`config.mk`:
```
export PLATFORM = asap7
export DESIGN_NAME = wav_dfi_phy_hs_responder
export DESIGN_NICKNAME = d
export VERILOG_FILES = /design/src/rtl/wav_dfi_phy_hs_responder.sv
export SDC_FILE = /design/constraint.sdc
export NUM_CORES = 1
export LEC_CHECK = 0
export BUFFER_PORTS_ARGS = -buffer_cell BUFx2_ASAP7_75t_R
export CORE_MARGIN = 1.2
export CORE_UTILIZATION = 40
export CORNER = BC
export CTS_CLUSTER_DIAMETER = 40
export CTS_CLUSTER_SIZE = 14
export DETAILED_ROUTE_END_ITERATION = 10
export HOLD_SLACK_MARGIN = 15.0
export RECOVER_POWER = 25
export SLEW_MARGIN = 10
export SYNTH_ARGS = -nofsm -noshare
export SYNTH_HDL_FRONTEND = slang
export SYNTH_HIERARCHICAL = 1
export SYNTH_MINIMUM_KEEP_SIZE = 0
export SYNTH_SLANG_ARGS = --single-unit
```
`constraint.sdc`:
```
# times in ps, capacitances in fF
create_clock -name clock -period 324 [get_ports clock]
set_input_delay 64.8 -clock clock [delete_from_list [all_inputs] [get_ports clock]]
set_output_delay 64.8 -clock clock [all_outputs]
set_load 5 [all_outputs]
```
`src/rtl/wav_dfi_phy_hs_responder.sv`:
```
// wav_dfi_phy_hs_responder
//   PHY-side responder for the DFI update and low-power handshakes.
//   - Acknowledges MC ctrlupd_req after ACK_DLY cycles while the core allows it.
//   - Drives phyupd_req/phyupd_type on behalf of the PHY core and opens the
//     grant window once the MC returns phyupd_ack.
//   - Acknowledges lp_ctrl_req / lp_data_req independently and latches the
//     wakeup codes for the core.
// Ports:
//   clock, reset                : DFI clock, synchronous active-high reset
//   ctrlupd_req / ctrlupd_ack   : MC-initiated update handshake
//   lp_ctrl_* / lp_data_*       : low-power request, wakeup code, acknowledge
//   phyupd_req/type/ack         : PHY-initiated update handshake
//   core_*                      : PHY core side permissions, pulses and status
// All outputs are registered and cleared by reset.

module wav_dfi_phy_hs_lp_fsm #(
  parameter int unsigned ACK_DLY = 2,
  parameter int unsigned CNT_W   = 4
) (
  input  logic       clock,
  input  logic       reset,
  input  logic       req,
  input  logic       allow,
  input  logic [5:0] wakeup,
  output logic       ack,
  output logic       active,
  output logic [5:0] wakeup_q
);

  typedef enum logic [1:0] {L_IDLE, L_WAIT, L_ACK} lp_state_t;

  localparam logic [CNT_W-1:0] CNT_LOAD = CNT_W'(ACK_DLY - 1);

  lp_state_t        state, state_nx;
  logic [CNT_W-1:0] cnt, cnt_nx;
  logic [5:0]       wk_nx;

  always_comb begin
    state_nx = state;
    cnt_nx   = cnt;
    wk_nx    = wakeup_q;
    case (state)
      L_IDLE: if (req && allow) begin
        state_nx = L_WAIT;
        cnt_nx   = CNT_LOAD;
        wk_nx    = wakeup;
      end
      L_WAIT: begin
        if (!req)            state_nx = L_IDLE;
        else if (cnt == '0)  state_nx = L_ACK;
        else                 cnt_nx   = cnt - CNT_W'(1);
      end
      L_ACK: begin
        // code tracks the MC while acked; held once req drops
        if (!req) state_nx = L_IDLE;
        else      wk_nx    = wakeup;
      end
      default: state_nx = L_IDLE;
    endcase
  end

  // Outputs are registered from the next state so ack appears on the same
  // edge the FSM enters L_ACK.
  always_ff @(posedge clock) begin
    if (reset) begin
      state    <= L_IDLE;
      cnt      <= '0;
      wakeup_q <= '0;
      ack      <= 1'b0;
      active   <= 1'b0;
    end else begin
      state    <= state_nx;
      cnt      <= cnt_nx;
      wakeup_q <= wk_nx;
      ack      <= (state_nx == L_ACK);
      active   <= (state_nx == L_ACK);
    end
  end

endmodule

module wav_dfi_phy_hs_responder #(
  parameter int unsigned ACK_DLY = 2,
  parameter int unsigned CNT_W   = 4
) (
  input  logic       clock,
  input  logic       reset,
  input  logic       ctrlupd_req,
  output logic       ctrlupd_ack,
  input  logic       lp_ctrl_req,
  input  logic [5:0] lp_ctrl_wakeup,
  output logic       lp_ctrl_ack,
  input  logic       lp_data_req,
  input  logic [5:0] lp_data_wakeup,
  output logic       lp_data_ack,
  output logic       phyupd_req,
  output logic [1:0] phyupd_type,
  input  logic       phyupd_ack,
  input  logic       core_upd_allow,
  input  logic       core_lp_allow,
  input  logic       core_phyupd_start,
  input  logic [1:0] core_phyupd_type,
  input  logic       core_phyupd_done,
  output logic       core_ctrlupd_active,
  output logic       core_phyupd_grant,
  output logic       core_lp_ctrl_active,
  output logic       core_lp_data_active,
  output logic [5:0] core_lp_ctrl_wakeup,
  output logic [5:0] core_lp_data_wakeup
);

  typedef enum logic [2:0] {
    U_IDLE, CU_WAIT, CU_ACK, PU_REQ, PU_GRANT, PU_DROP
  } upd_state_t;

  localparam logic [CNT_W-1:0] CNT_LOAD = CNT_W'(ACK_DLY - 1);

  upd_state_t       u_state, u_next;
  logic [CNT_W-1:0] u_cnt, u_cnt_next;
  logic [1:0]       u_type, u_type_next;
  logic             pu_window;

  always_comb begin
    u_next      = u_state;
    u_cnt_next  = u_cnt;
    u_type_next = u_type;
    case (u_state)
      U_IDLE: begin
        // ctrlupd has priority; a coincident start pulse is discarded
        if (ctrlupd_req && core_upd_allow) begin
          u_next     = CU_WAIT;
          u_cnt_next = CNT_LOAD;
        end else if (core_phyupd_start) begin
          u_next      = PU_REQ;
          u_type_next = core_phyupd_type;
        end
      end
      CU_WAIT: begin
        if (!ctrlupd_req)      u_next     = U_IDLE;
        else if (u_cnt == '0)  u_next     = CU_ACK;
        else                   u_cnt_next = u_cnt - CNT_W'(1);
      end
      CU_ACK:   if (!ctrlupd_req)      u_next = U_IDLE;
      PU_REQ:   if (phyupd_ack)        u_next = PU_GRANT;
      PU_GRANT: if (core_phyupd_done)  u_next = PU_DROP;
      PU_DROP:  if (!phyupd_ack)       u_next = U_IDLE;
      default:  u_next = U_IDLE;
    endcase
  end

  assign pu_window = (u_next == PU_REQ) || (u_next == PU_GRANT);

  always_ff @(posedge clock) begin
    if (reset) begin
      u_state             <= U_IDLE;
      u_cnt               <= '0;
      u_type              <= '0;
      ctrlupd_ack         <= 1'b0;
      core_ctrlupd_active <= 1'b0;
      phyupd_req          <= 1'b0;
      phyupd_type         <= '0;
      core_phyupd_grant   <= 1'b0;
    end else begin
      u_state             <= u_next;
      u_cnt               <= u_cnt_next;
      u_type              <= u_type_next;
      ctrlupd_ack         <= (u_next == CU_ACK);
      core_ctrlupd_active <= (u_next == CU_ACK);
      phyupd_req          <= pu_window;
      phyupd_type         <= pu_window ? u_type_next : 2'b00;
      core_phyupd_grant   <= (u_next == PU_GRANT);
    end
  end

  wav_dfi_phy_hs_lp_fsm #(.ACK_DLY(ACK_DLY), .CNT_W(CNT_W)) u_lp_ctrl (
    .clock    (clock),
    .reset    (reset),
    .req      (lp_ctrl_req),
    .allow    (core_lp_allow),
    .wakeup   (lp_ctrl_wakeup),
    .ack      (lp_ctrl_ack),
    .active   (core_lp_ctrl_active),
    .wakeup_q (core_lp_ctrl_wakeup)
  );

  wav_dfi_phy_hs_lp_fsm #(.ACK_DLY(ACK_DLY), .CNT_W(CNT_W)) u_lp_data (
    .clock    (clock),
    .reset    (reset),
    .req      (lp_data_req),
    .allow    (core_lp_allow),
    .wakeup   (lp_data_wakeup),
    .ack      (lp_data_ack),
    .active   (core_lp_data_active),
    .wakeup_q (core_lp_data_wakeup)
  );

endmodule
```
# Word level (Yosys, flattened, before mapping)
# Cells that the tools add are included.
[totals]
register_bits = 40
elab_cells = 105
output_inout_bits = 22
inputBits = 24
[classes]
n_bitwise = 1
muxes = 40
n_addsub = 3
eq_ne = 25
reduce_logical = 21
[op_table]
columns = ["cell", "n"]
rows = [
  ["4-bit two-way mux", 9],
  ["3-bit two-way mux", 8],
  ["6-bit two-way mux", 4],
  ["4-bit one-hot mux with 2 select lines", 3],
  ["6-bit one-hot mux with 2 select lines", 2],
  ["2-bit two-way mux", 11],
  ["2-bit != test, second input constant", 9],
  ["3-bit one-hot mux with 6 select lines", 1],
  ["3-bit by 2-bit equality test with 1-bit output, second input constant", 4],
  ["4-bit zero test", 3],
  ["2-bit one-hot mux with 3 select lines", 2],
  ["4-bit AND reduction", 3],
  ["4-bit by 1-bit subtractor with 4-bit output, second input constant", 3],
  ["2-bit nonzero test", 5],
  ["3-bit equality test, second input constant", 3],
  ["2-bit equality test, second input constant", 4],
  ["3-bit AND reduction", 2],
  ["2-bit by 1-bit equality test with 1-bit output, second input constant", 2],
  ["2-bit zero test", 2],
  ["2-bit by 1-bit != test with 1-bit output, second input constant", 2],
  ["3-bit by 1-bit equality test with 1-bit output, second input constant", 1],
  ["1-bit logical AND", 3],
  ["3-bit zero test", 1],
  ["2-bit OR reduction", 1],
  ["other kinds (2)", 2],
]

# Longest topological paths before layout
# Gate-level depths: netlist of the first run.
[logic_depth]
ltp_word = 8
ltp_mapped = 5
mapped_depth_nobuf = 5

# Modules after synthesis
# The synthesis of the first run kept the hierarchy.
[by_module_without_submodules]
columns = ["mod", "instances", "seq_area_each_um2", "cells_each", "area_per_inst_um2"]
rows = [
  ["wav_dfi_phy_hs_lp_fsm", 2, 3.499, 65, 8.179],
  ["wav_dfi_phy_hs_responder", 1, 4.082, 79, 10.133],
]

# Worst setup path after synthesis of the first run
# No wires, ideal clock.
[synth_timing]
path_type = "input -> register"
from = "input reset"
to = "register phyupd_type[0]"
path_stages = 5
setup_time_ps = 15.1
required_ps = 308.9
n_path_buf = 1
slack_ps = 151.1
arrival_time_ps = 157.8
cell_sequence = "BUFx2 INVx1 OA21x2 AND3x2 OA21x2"
[synth_between]
elab_chain_cells = 1
[synth_rtl]
columns = ["item", "line", "source"]
rows = [
  ["from (decl)", "87", "input logic reset,"],
  ["2-bit OR reduction (no line)", "-", ""],
  ["to (signal assigned)", "170", "phyupd_type <= pu_window ? u_type_next : 2'b00;"],
  ["to (decl)", "97", "output logic [1:0] phyupd_type,"],
]
# Every way passes these cells.
# A chain may end at the register's enable or synchronous reset.

# Worst setup path after layout of the first run
[layout_timing]
from = "register u_lp_ctrl.active"
to = "output core_lp_ctrl_active"
[layout_lines]
columns = ["item", "line", "source"]
rows = [
  ["from (decl)", "26", "output logic active,"],
  ["from (signal assigned)", "76", "active <= (state_nx == L_ACK);"],
  ["to (decl)", "106", "output logic core_lp_ctrl_active,"],
]
# No word-level cell between the ends.

==> flow_metrics.tcl, run 1 <==
set metrics [dict create \
    place.detailed.hpwl_um 350 \
    critPathKind "reg -> out" \
    final_area_um2 31.3 \
    finalSetupViolations 0 \
    end_kind "primary output" \
    cts_max_level 2 \
    insertion_delay_ps 37 \
    startpoint_type "flop" \
    grt_pass1_vias 1822 \
    final_util 0.497 \
    rr_worst_depth 5 \
    clock-sinks 38 \
    cts_tree "built" \
    synthAdderAreaFrac 0 \
    arrival_ps 138 \
    yosys_warnings 34 \
    die_h_um 10.5 \
    drtAntennaViolNets 0 \
    r2r-start "u_state[0]$_SDFF_PP0_" \
    grt_overflow 0 \
    ctsHoldBuffers 0 \
    chipWidth_um 10.5 \
    min-delay-start "u_cnt[3]$_SDFFE_PP0P_" \
    wirelength_um 453 \
    drc 0 \
    worstHoldPathType "reg -> reg" \
    seq_area_frac_synth 0.418 \
    synthXorXnorAreaFrac 0 \
    first_pass_iters 3 \
    ioPinCount 46 \
    synth.distinct_cells 30 \
    grt_usage 0.0512 \
    nets 277 \
    maxSlewHeadroom 0.773 \
    fill_cells 359 \
    gp_congestion 0.531 \
    diodes 0 \
    crit_fanout 7 \
    vdd_ir_drop_max_mv 2.13 \
    p_sw_mw 0.110 \
    layout_commonest_cell "BUFx2" \
    synth_comb_area_leader "simple AND/OR/NAND/NOR gates" \
    synth_compound_area_frac 0.238 \
    initial_core_util 0.421 \
    ys_seq_elements 38 \
    final_cell_mix "52 x BUFx2, 39 x INVx1, 38 x DFFHQNx1" \
    required_ps 259 \
    worst_pin_slew_ps 72.7 \
    syn_avg_cell_area_um2 0.127 \
    post-cts-setup-buffers 0 \
    r2r_slack_ps 137 \
    synthesis.area_um2 26.5 \
    coreArea_um2 63.0 \
    maxCapViolCount 0 \
    min_period_ps 202 \
    drive_gt1_frac 0.395 \
    drt-initial-drc-count 50 \
    leakage_nw 18.4 \
    outcome "complete, no violations" \
    p_int_mw 0.257 \
    cts_buffers 5 \
    area_delta_synth_final_pct 18.2 \
    portBuffers 45 \
    final.period_utilization 0.625 \
    path_clk_slew_ps 23 \
    postPlaceCellArea_um2 30.9 \
    r2r_end "u_cnt[2]$_SDFFE_PP0P_" \
    p_per_area_mw_per_mm2 11700 \
    tns_ps 0 \
    wire_per_inst_um 1.46 \
    viasPerCell 5.99 \
    die_area_um2 111 \
    hold_depth 1 \
    cts-root-buf "BUFx2" \
    synth_nets 233 \
    grt_max_degree 20 \
    crit_start "u_lp_ctrl/active$_SDFF_PP0_" \
    combPwrFrac 0.234 \
    switching_share 0.299 \
    rows 29 \
    pwr-share-clk 0.224 \
    grt_pass1_wl_um 748 \
    rsz0062_at_grt "no" \
    cts_resized 0 \
    synth-simple-area-share 0.253 \
    slew_violations 0 \
    finalHoldViolations 0 \
    sequentialPowerShare 0.542 \
    clock-skew-final_ps 2.93 \
    p_total_mw 0.367 \
    vias 1863 \
    max_freq_mhz 4940 \
    cp-endpoint "core_lp_ctrl_active" \
    cts_buffer_depth 2 \
    synthCells 209 \
]
## synth_stat cells
cell	number	share of area
DFFHQNx1	38	0.42
INVx1	37	0.061
NAND2x1	22	0.073
OA211x2	20	0.088
AND2x2	9	0.030
AND3x1	9	0.030
AO21x1	8	0.026
NOR2x1	8	0.026
BUFx2	6	0.017
OR3x1	6	0.020
AND4x2	5	0.022
OA21x2	5	0.019
AO32x1	4	0.018
AOI211x1	3	0.020
AOI21x1	3	0.013
INVx2	3	0.0066
AO21x2	2	0.0077
AOI221x1	2	0.015
BUFx3	2	0.0066
NAND3x1	2	0.012
OA22x2	2	0.011
OAI21x1	2	0.0088
OAI22x1	2	0.011
OR4x1	2	0.0077
OR4x2	2	0.0088
AND3x2	1	0.0039
AND3x4	1	0.0077
AND4x1	1	0.0039
OR2x2	1	0.0033
OR3x4	1	0.0050
## cells by family after synthesis
kind of cell / Yosys count
flip-flops: 38
AO/OA/AOI/OAI: 53
buffers and inverters: 48
AND/OR/NAND/NOR: 70
## metal layers
metal	global-route usage	wire length, um
M3	0.0913	197
M6	0	0
M5	0.0245	26
M7	0	0
M4	0.0192	32
M2	0.117	196
## layout make-up
type	instances	area, um2	share of cell area
multi-input combinational	123	13.0	0.415
sequential	38	11.1	0.354
timing repair buffer	45	3.28	0.105
inverter	40	1.76	0.0564
tap	58	1.69	0.0540
clock buffer	7	0.510	0.0163
## worst min-delay path by stage
| stage | end | slack, ps |
|---|---|---|
| after floorplan | u_cnt[3]$_SDFFE_PP0P_ | 35 |
| after global placement | u_cnt[3]$_SDFFE_PP0P_ | 37 |
| after CTS | u_lp_ctrl/active$_SDFF_PP0_ | 37 |
| after detailed placement | u_cnt[3]$_SDFFE_PP0P_ | 37 |
| final | u_cnt[3]$_SDFFE_PP0P_ | 38 |
| after global routing | u_lp_ctrl/active$_SDFF_PP0_ | 36 |
## registers in the layout, summed over array words and instances (netlist names)
name,count
u_lp_ctrl/wakeup_q,6
u_lp_data/wakeup_q,6
u_cnt,4
u_lp_ctrl/cnt,4
u_lp_data/cnt,4
u_state,3
phyupd_type,2
u_type,2
core_ctrlupd_active,1
core_phyupd_grant,1
phyupd_req,1
u_lp_ctrl/active,1
u_lp_ctrl/state,1
u_lp_data/active,1
u_lp_data/state,1
## per-stage QoR
stage / setup WS (ps) / cells / hold WS [ps]
after floorplan: 151 / 209 / 35.1
after global placement: 123 / 304 / 37.1
after detailed placement: 120 / 304 / 36.6
after CTS: 128 / 311 / 37.2
after global routing: 114 / 311 / 36.1
final: 122 / 311 / 37.6
## power by group through the flow
stage | clock network (mW) | registers [mW] | logic (mW)
2_1_floorplan | 0 | 0.205 | 0.0688
3_3_place_gp | 0 | 0.206 | 0.0860
3_5_place_dp | 0 | 0.206 | 0.0861
4_1_cts | 0.0848 | 0.199 | 0.0863
5_1_grt | 0.0900 | 0.200 | 0.0902
6_report | 0.0824 | 0.199 | 0.0858
## worst max-delay path: stages (launching register included)
cell and delay (ps):
DFFHQNx1 49, INVx1 25, BUFx2 26
(Power assumes the default switching activity.)
==> run 2: changes to the inputs <==
--- a/config.mk
+++ b/config.mk
@@ -5,6 +5,7 @@
 export SDC_FILE = /design/constraint.sdc
 export NUM_CORES = 1
 export LEC_CHECK = 0
+export ABC_AREA = 1
 export BUFFER_PORTS_ARGS = -buffer_cell BUFx2_ASAP7_75t_R
 export CORE_MARGIN = 1.2
 export CORE_UTILIZATION = 40
==> constraint.sdc (replaced) <==
# times in ps, capacitances in fF
create_clock -name clock -period 190 [get_ports clock]
set_input_delay 38 -clock clock [delete_from_list [all_inputs] [get_ports clock]]
set_output_delay 38 -clock clock [all_outputs]
set_load 5 [all_outputs]
==> flow_metrics.tcl, run 2 <==
set metrics [dict create \
    seq_area_frac_synth 0.332 \
    first_pass_iters 2 \
    initial_core_util 0.413 \
    p_per_area_mw_per_mm2 19100 \
    drt-initial-drc-count 15 \
    p_int_mw 0.466 \
    fill_cells 447 \
    dp.cells 374 \
    combPwrFrac 0.307 \
    clock-skew-final_ps 3.91 \
    final.period_utilization 0.924 \
    cts_tree "built" \
    critPathKind "reg -> reg" \
    rsz0062_at_grt "no" \
    cts_max_level 2 \
    drive_gt1_frac 0.312 \
    chipWidth_um 11.5 \
    finalSetupViolations 0 \
    vias 2106 \
    yosys_warnings 34 \
    ioPinCount 46 \
    stdcell_count 396 \
    synth_nets 299 \
    critical_path.top_delay_family "simple AND/OR/NAND/NOR gates" \
    nets 353 \
    wirelength_um 524 \
    tns_ps 0 \
    sequentialPowerShare 0.483 \
    die_area_um2 133 \
    synth.distinct_cells 20 \
    p_sw_mw 0.269 \
    synthCells 275 \
    gp_congestion 0.555 \
    clock-sinks 38 \
    cts_buffer_depth 2 \
    cp-endpoint "phyupd_type[1]$_SDFF_PP0_" \
    leakage_nw 21.8 \
    r2r_end "phyupd_type[1]$_SDFF_PP0_" \
    layout_commonest_cell "BUFx2" \
    diodes 0 \
    final_util 0.476 \
    grt_overflow 0 \
    maxCapViolCount 0 \
    r2r-start "u_state[2]$_SDFF_PP0_" \
    startpoint_type "flop" \
    wire_per_inst_um 1.32 \
    area_delta_synth_final_pct 15.4 \
    worst_pin_slew_ps 61.0 \
    cp_num_buf_inv 1 \
    grt_usage 0.0509 \
    ys_seq_elements 38 \
    die_h_um 11.5 \
    switching_share 0.366 \
    rr_worst_depth 8 \
    min_period_ps 176 \
    cts_resized 0 \
    vdd_ir_drop_max_mv 4.72 \
    worst_path_max_delay_cell "DFFHQNx1" \
    finalHoldViolations 0 \
    synth.area.top_cells "DFFHQNx1 33%, AOI21x1 12%, NAND2x1 10%" \
    portBuffers 45 \
    synthTopCellsByCount "52 x INVx1, 40 x NAND2x1, 38 x DFFHQNx1, 33 x AOI21x1, 23 x NOR2x1" \
    place.detailed.hpwl_um 429 \
    yosys_most_used_dff "DFFHQNx1" \
    crit_chain "INVx1, NOR2x1, NAND2x1, OAI21x1, NOR2x1, NAND2x1, NAND2x2, AOI21x1" \
    pre_cts_ws_ps 12.2 \
    cts-root-buf "BUFx2" \
    synth-async-reset-ratio 0 \
    final_area_um2 38.5 \
    drc 0 \
    arrival_ps 205 \
    cp_slowest_stage_delay_ps 60 \
    end_kind "flop" \
    crit_fanout 4 \
    grt_max_degree 14 \
    crit_start "u_state[2]$_SDFF_PP0_" \
    pwr-share-clk 0.210 \
    r2r_slack_ps 14 \
    required_ps 219 \
    rows 33 \
    insertion_delay_ps 39 \
    maxSlewHeadroom 0.809 \
    path_depth 8 \
    fin_ws_ps 14.5 \
    final_cell_mix "66 x BUFx2, 52 x INVx1, 42 x NAND2x1" \
    outcome "complete, no violations" \
    syn_avg_cell_area_um2 0.121 \
    coreArea_um2 80.8 \
    yosysMostFrequentCell "INVx1" \
    yosysTopAreaCellShare 0.332 \
    path_clk_slew_ps 27 \
    viasPerCell 5.32 \
    grt_pass1_vias 2147 \
    drtAntennaViolNets 0 \
    grt_pass1_wl_um 892 \
    reg_top3 "u_lp_ctrl/wakeup_q: 6 flops, u_lp_data/wakeup_q: 6 flops" \
    cts_buffers 5 \
    slew_violations 0 \
    max_freq_mhz 5700 \
    yosysTopAreaCell "DFFHQNx1" \
    postPlaceCellArea_um2 37.0 \
    worstHoldPathType "in -> reg" \
    synthesis.area_um2 33.4 \
]
## run 2: changes by cell type in the layout (fill, tap and decap cells not counted), moves of 13 or more
| cell | before | now |
|---|---|---|
| NOR2x1 | 8 | 23 |
| INVx1 | 39 | 52 |
| BUFx2 | 52 | 66 |
| NAND2x1 | 22 | 42 |
| OA211x2 | 20 | 0 |
| OAI21x1 | 2 | 22 |
| AOI21x1 | 3 | 33 |
## run 2: final cells by class
class                   instances  area [um2]  area share
clock inverters                 1      0.0729     0.00189
flip-flops and latches         38        11.1       0.288
well taps                      66        1.92      0.0500
repair buffers                 63        4.65       0.121
multi-input cells             165        17.8       0.461
inverters                      56        2.51      0.0651
clock buffers                   7       0.510      0.0133
## run 2: power groups by stage
stage                     clock network [mW]  registers (mW)  logic [mW]
after floorplan                            0           0.357       0.201
after global routing                   0.167           0.357       0.238
after global placement                     0           0.367       0.221
after CTS                              0.158           0.356       0.229
after detailed placement                   0           0.368       0.222
final                                  0.154           0.355       0.226
## run 2: cell families (layout without fill, tap and decap cells)
group | Yosys count | after routing | synth area share
flip-flops | 38 | 38 | 0.332
AO/OA/AOI/OAI | 68 | 68 | 0.233
AND/OR/NAND/NOR | 97 | 97 | 0.303
buffers and inverters | 72 | 127 | 0.132
## run 2: how the worst min path moves through the flow
| stage | from | end | cells past startpoint |
|---|---|---|---|
| 2_1_floorplan | u_lp_ctrl/wakeup_q[0]$_SDFFE_PP0P_ | u_lp_ctrl/wakeup_q[0]$_SDFFE_PP0P_ | 1 |
| 3_5_place_dp | u_lp_ctrl/wakeup_q[4]$_SDFFE_PP0P_ | u_lp_ctrl/wakeup_q[4]$_SDFFE_PP0P_ | 1 |
| 5_1_grt | lp_ctrl_wakeup[5] | u_lp_ctrl/wakeup_q[5]$_SDFFE_PP0P_ | 4 |
| 6_report | lp_data_wakeup[2] | u_lp_data/wakeup_q[2]$_SDFFE_PP0P_ | 4 |
| 4_1_cts | lp_data_wakeup[2] | u_lp_data/wakeup_q[2]$_SDFFE_PP0P_ | 4 |
| 3_3_place_gp | u_lp_ctrl/wakeup_q[4]$_SDFFE_PP0P_ | u_lp_ctrl/wakeup_q[4]$_SDFFE_PP0P_ | 1 |
## run 2: tightest hold or removal path, stage by stage
cell and delay (ps):
BUFx2 10, BUFx2 12, OAI21x1 8, AOI21x1 6
## run 2: through the flow
step,hold slack (ps),power (mW)
floorplan,35.1,0.558
global placement,35.9,0.589
detailed placement,36.2,0.590
CTS,21.1,0.743
global route,20.1,0.762
finish,22.2,0.736
## run 2: what timing repair did
| action | CTS | global route |
|---|---|---|
| endpoints found under the hold margin | 14 | 0 |
| setup buffers | 0 | 0 |
| hold buffers | 14 | 0 |
## run 2: metal layers
layer / track usage / wire length, um / vias up
M3: 0.101 / 254 / 68
M6: 0 / 0 / 0
M1: - / - / 941
M2: 0.104 / 205 / 1053
M7: 0 / 0 / -
M4: 0.0155 / 24 / 44
M5: 0.0279 / 39 / 0
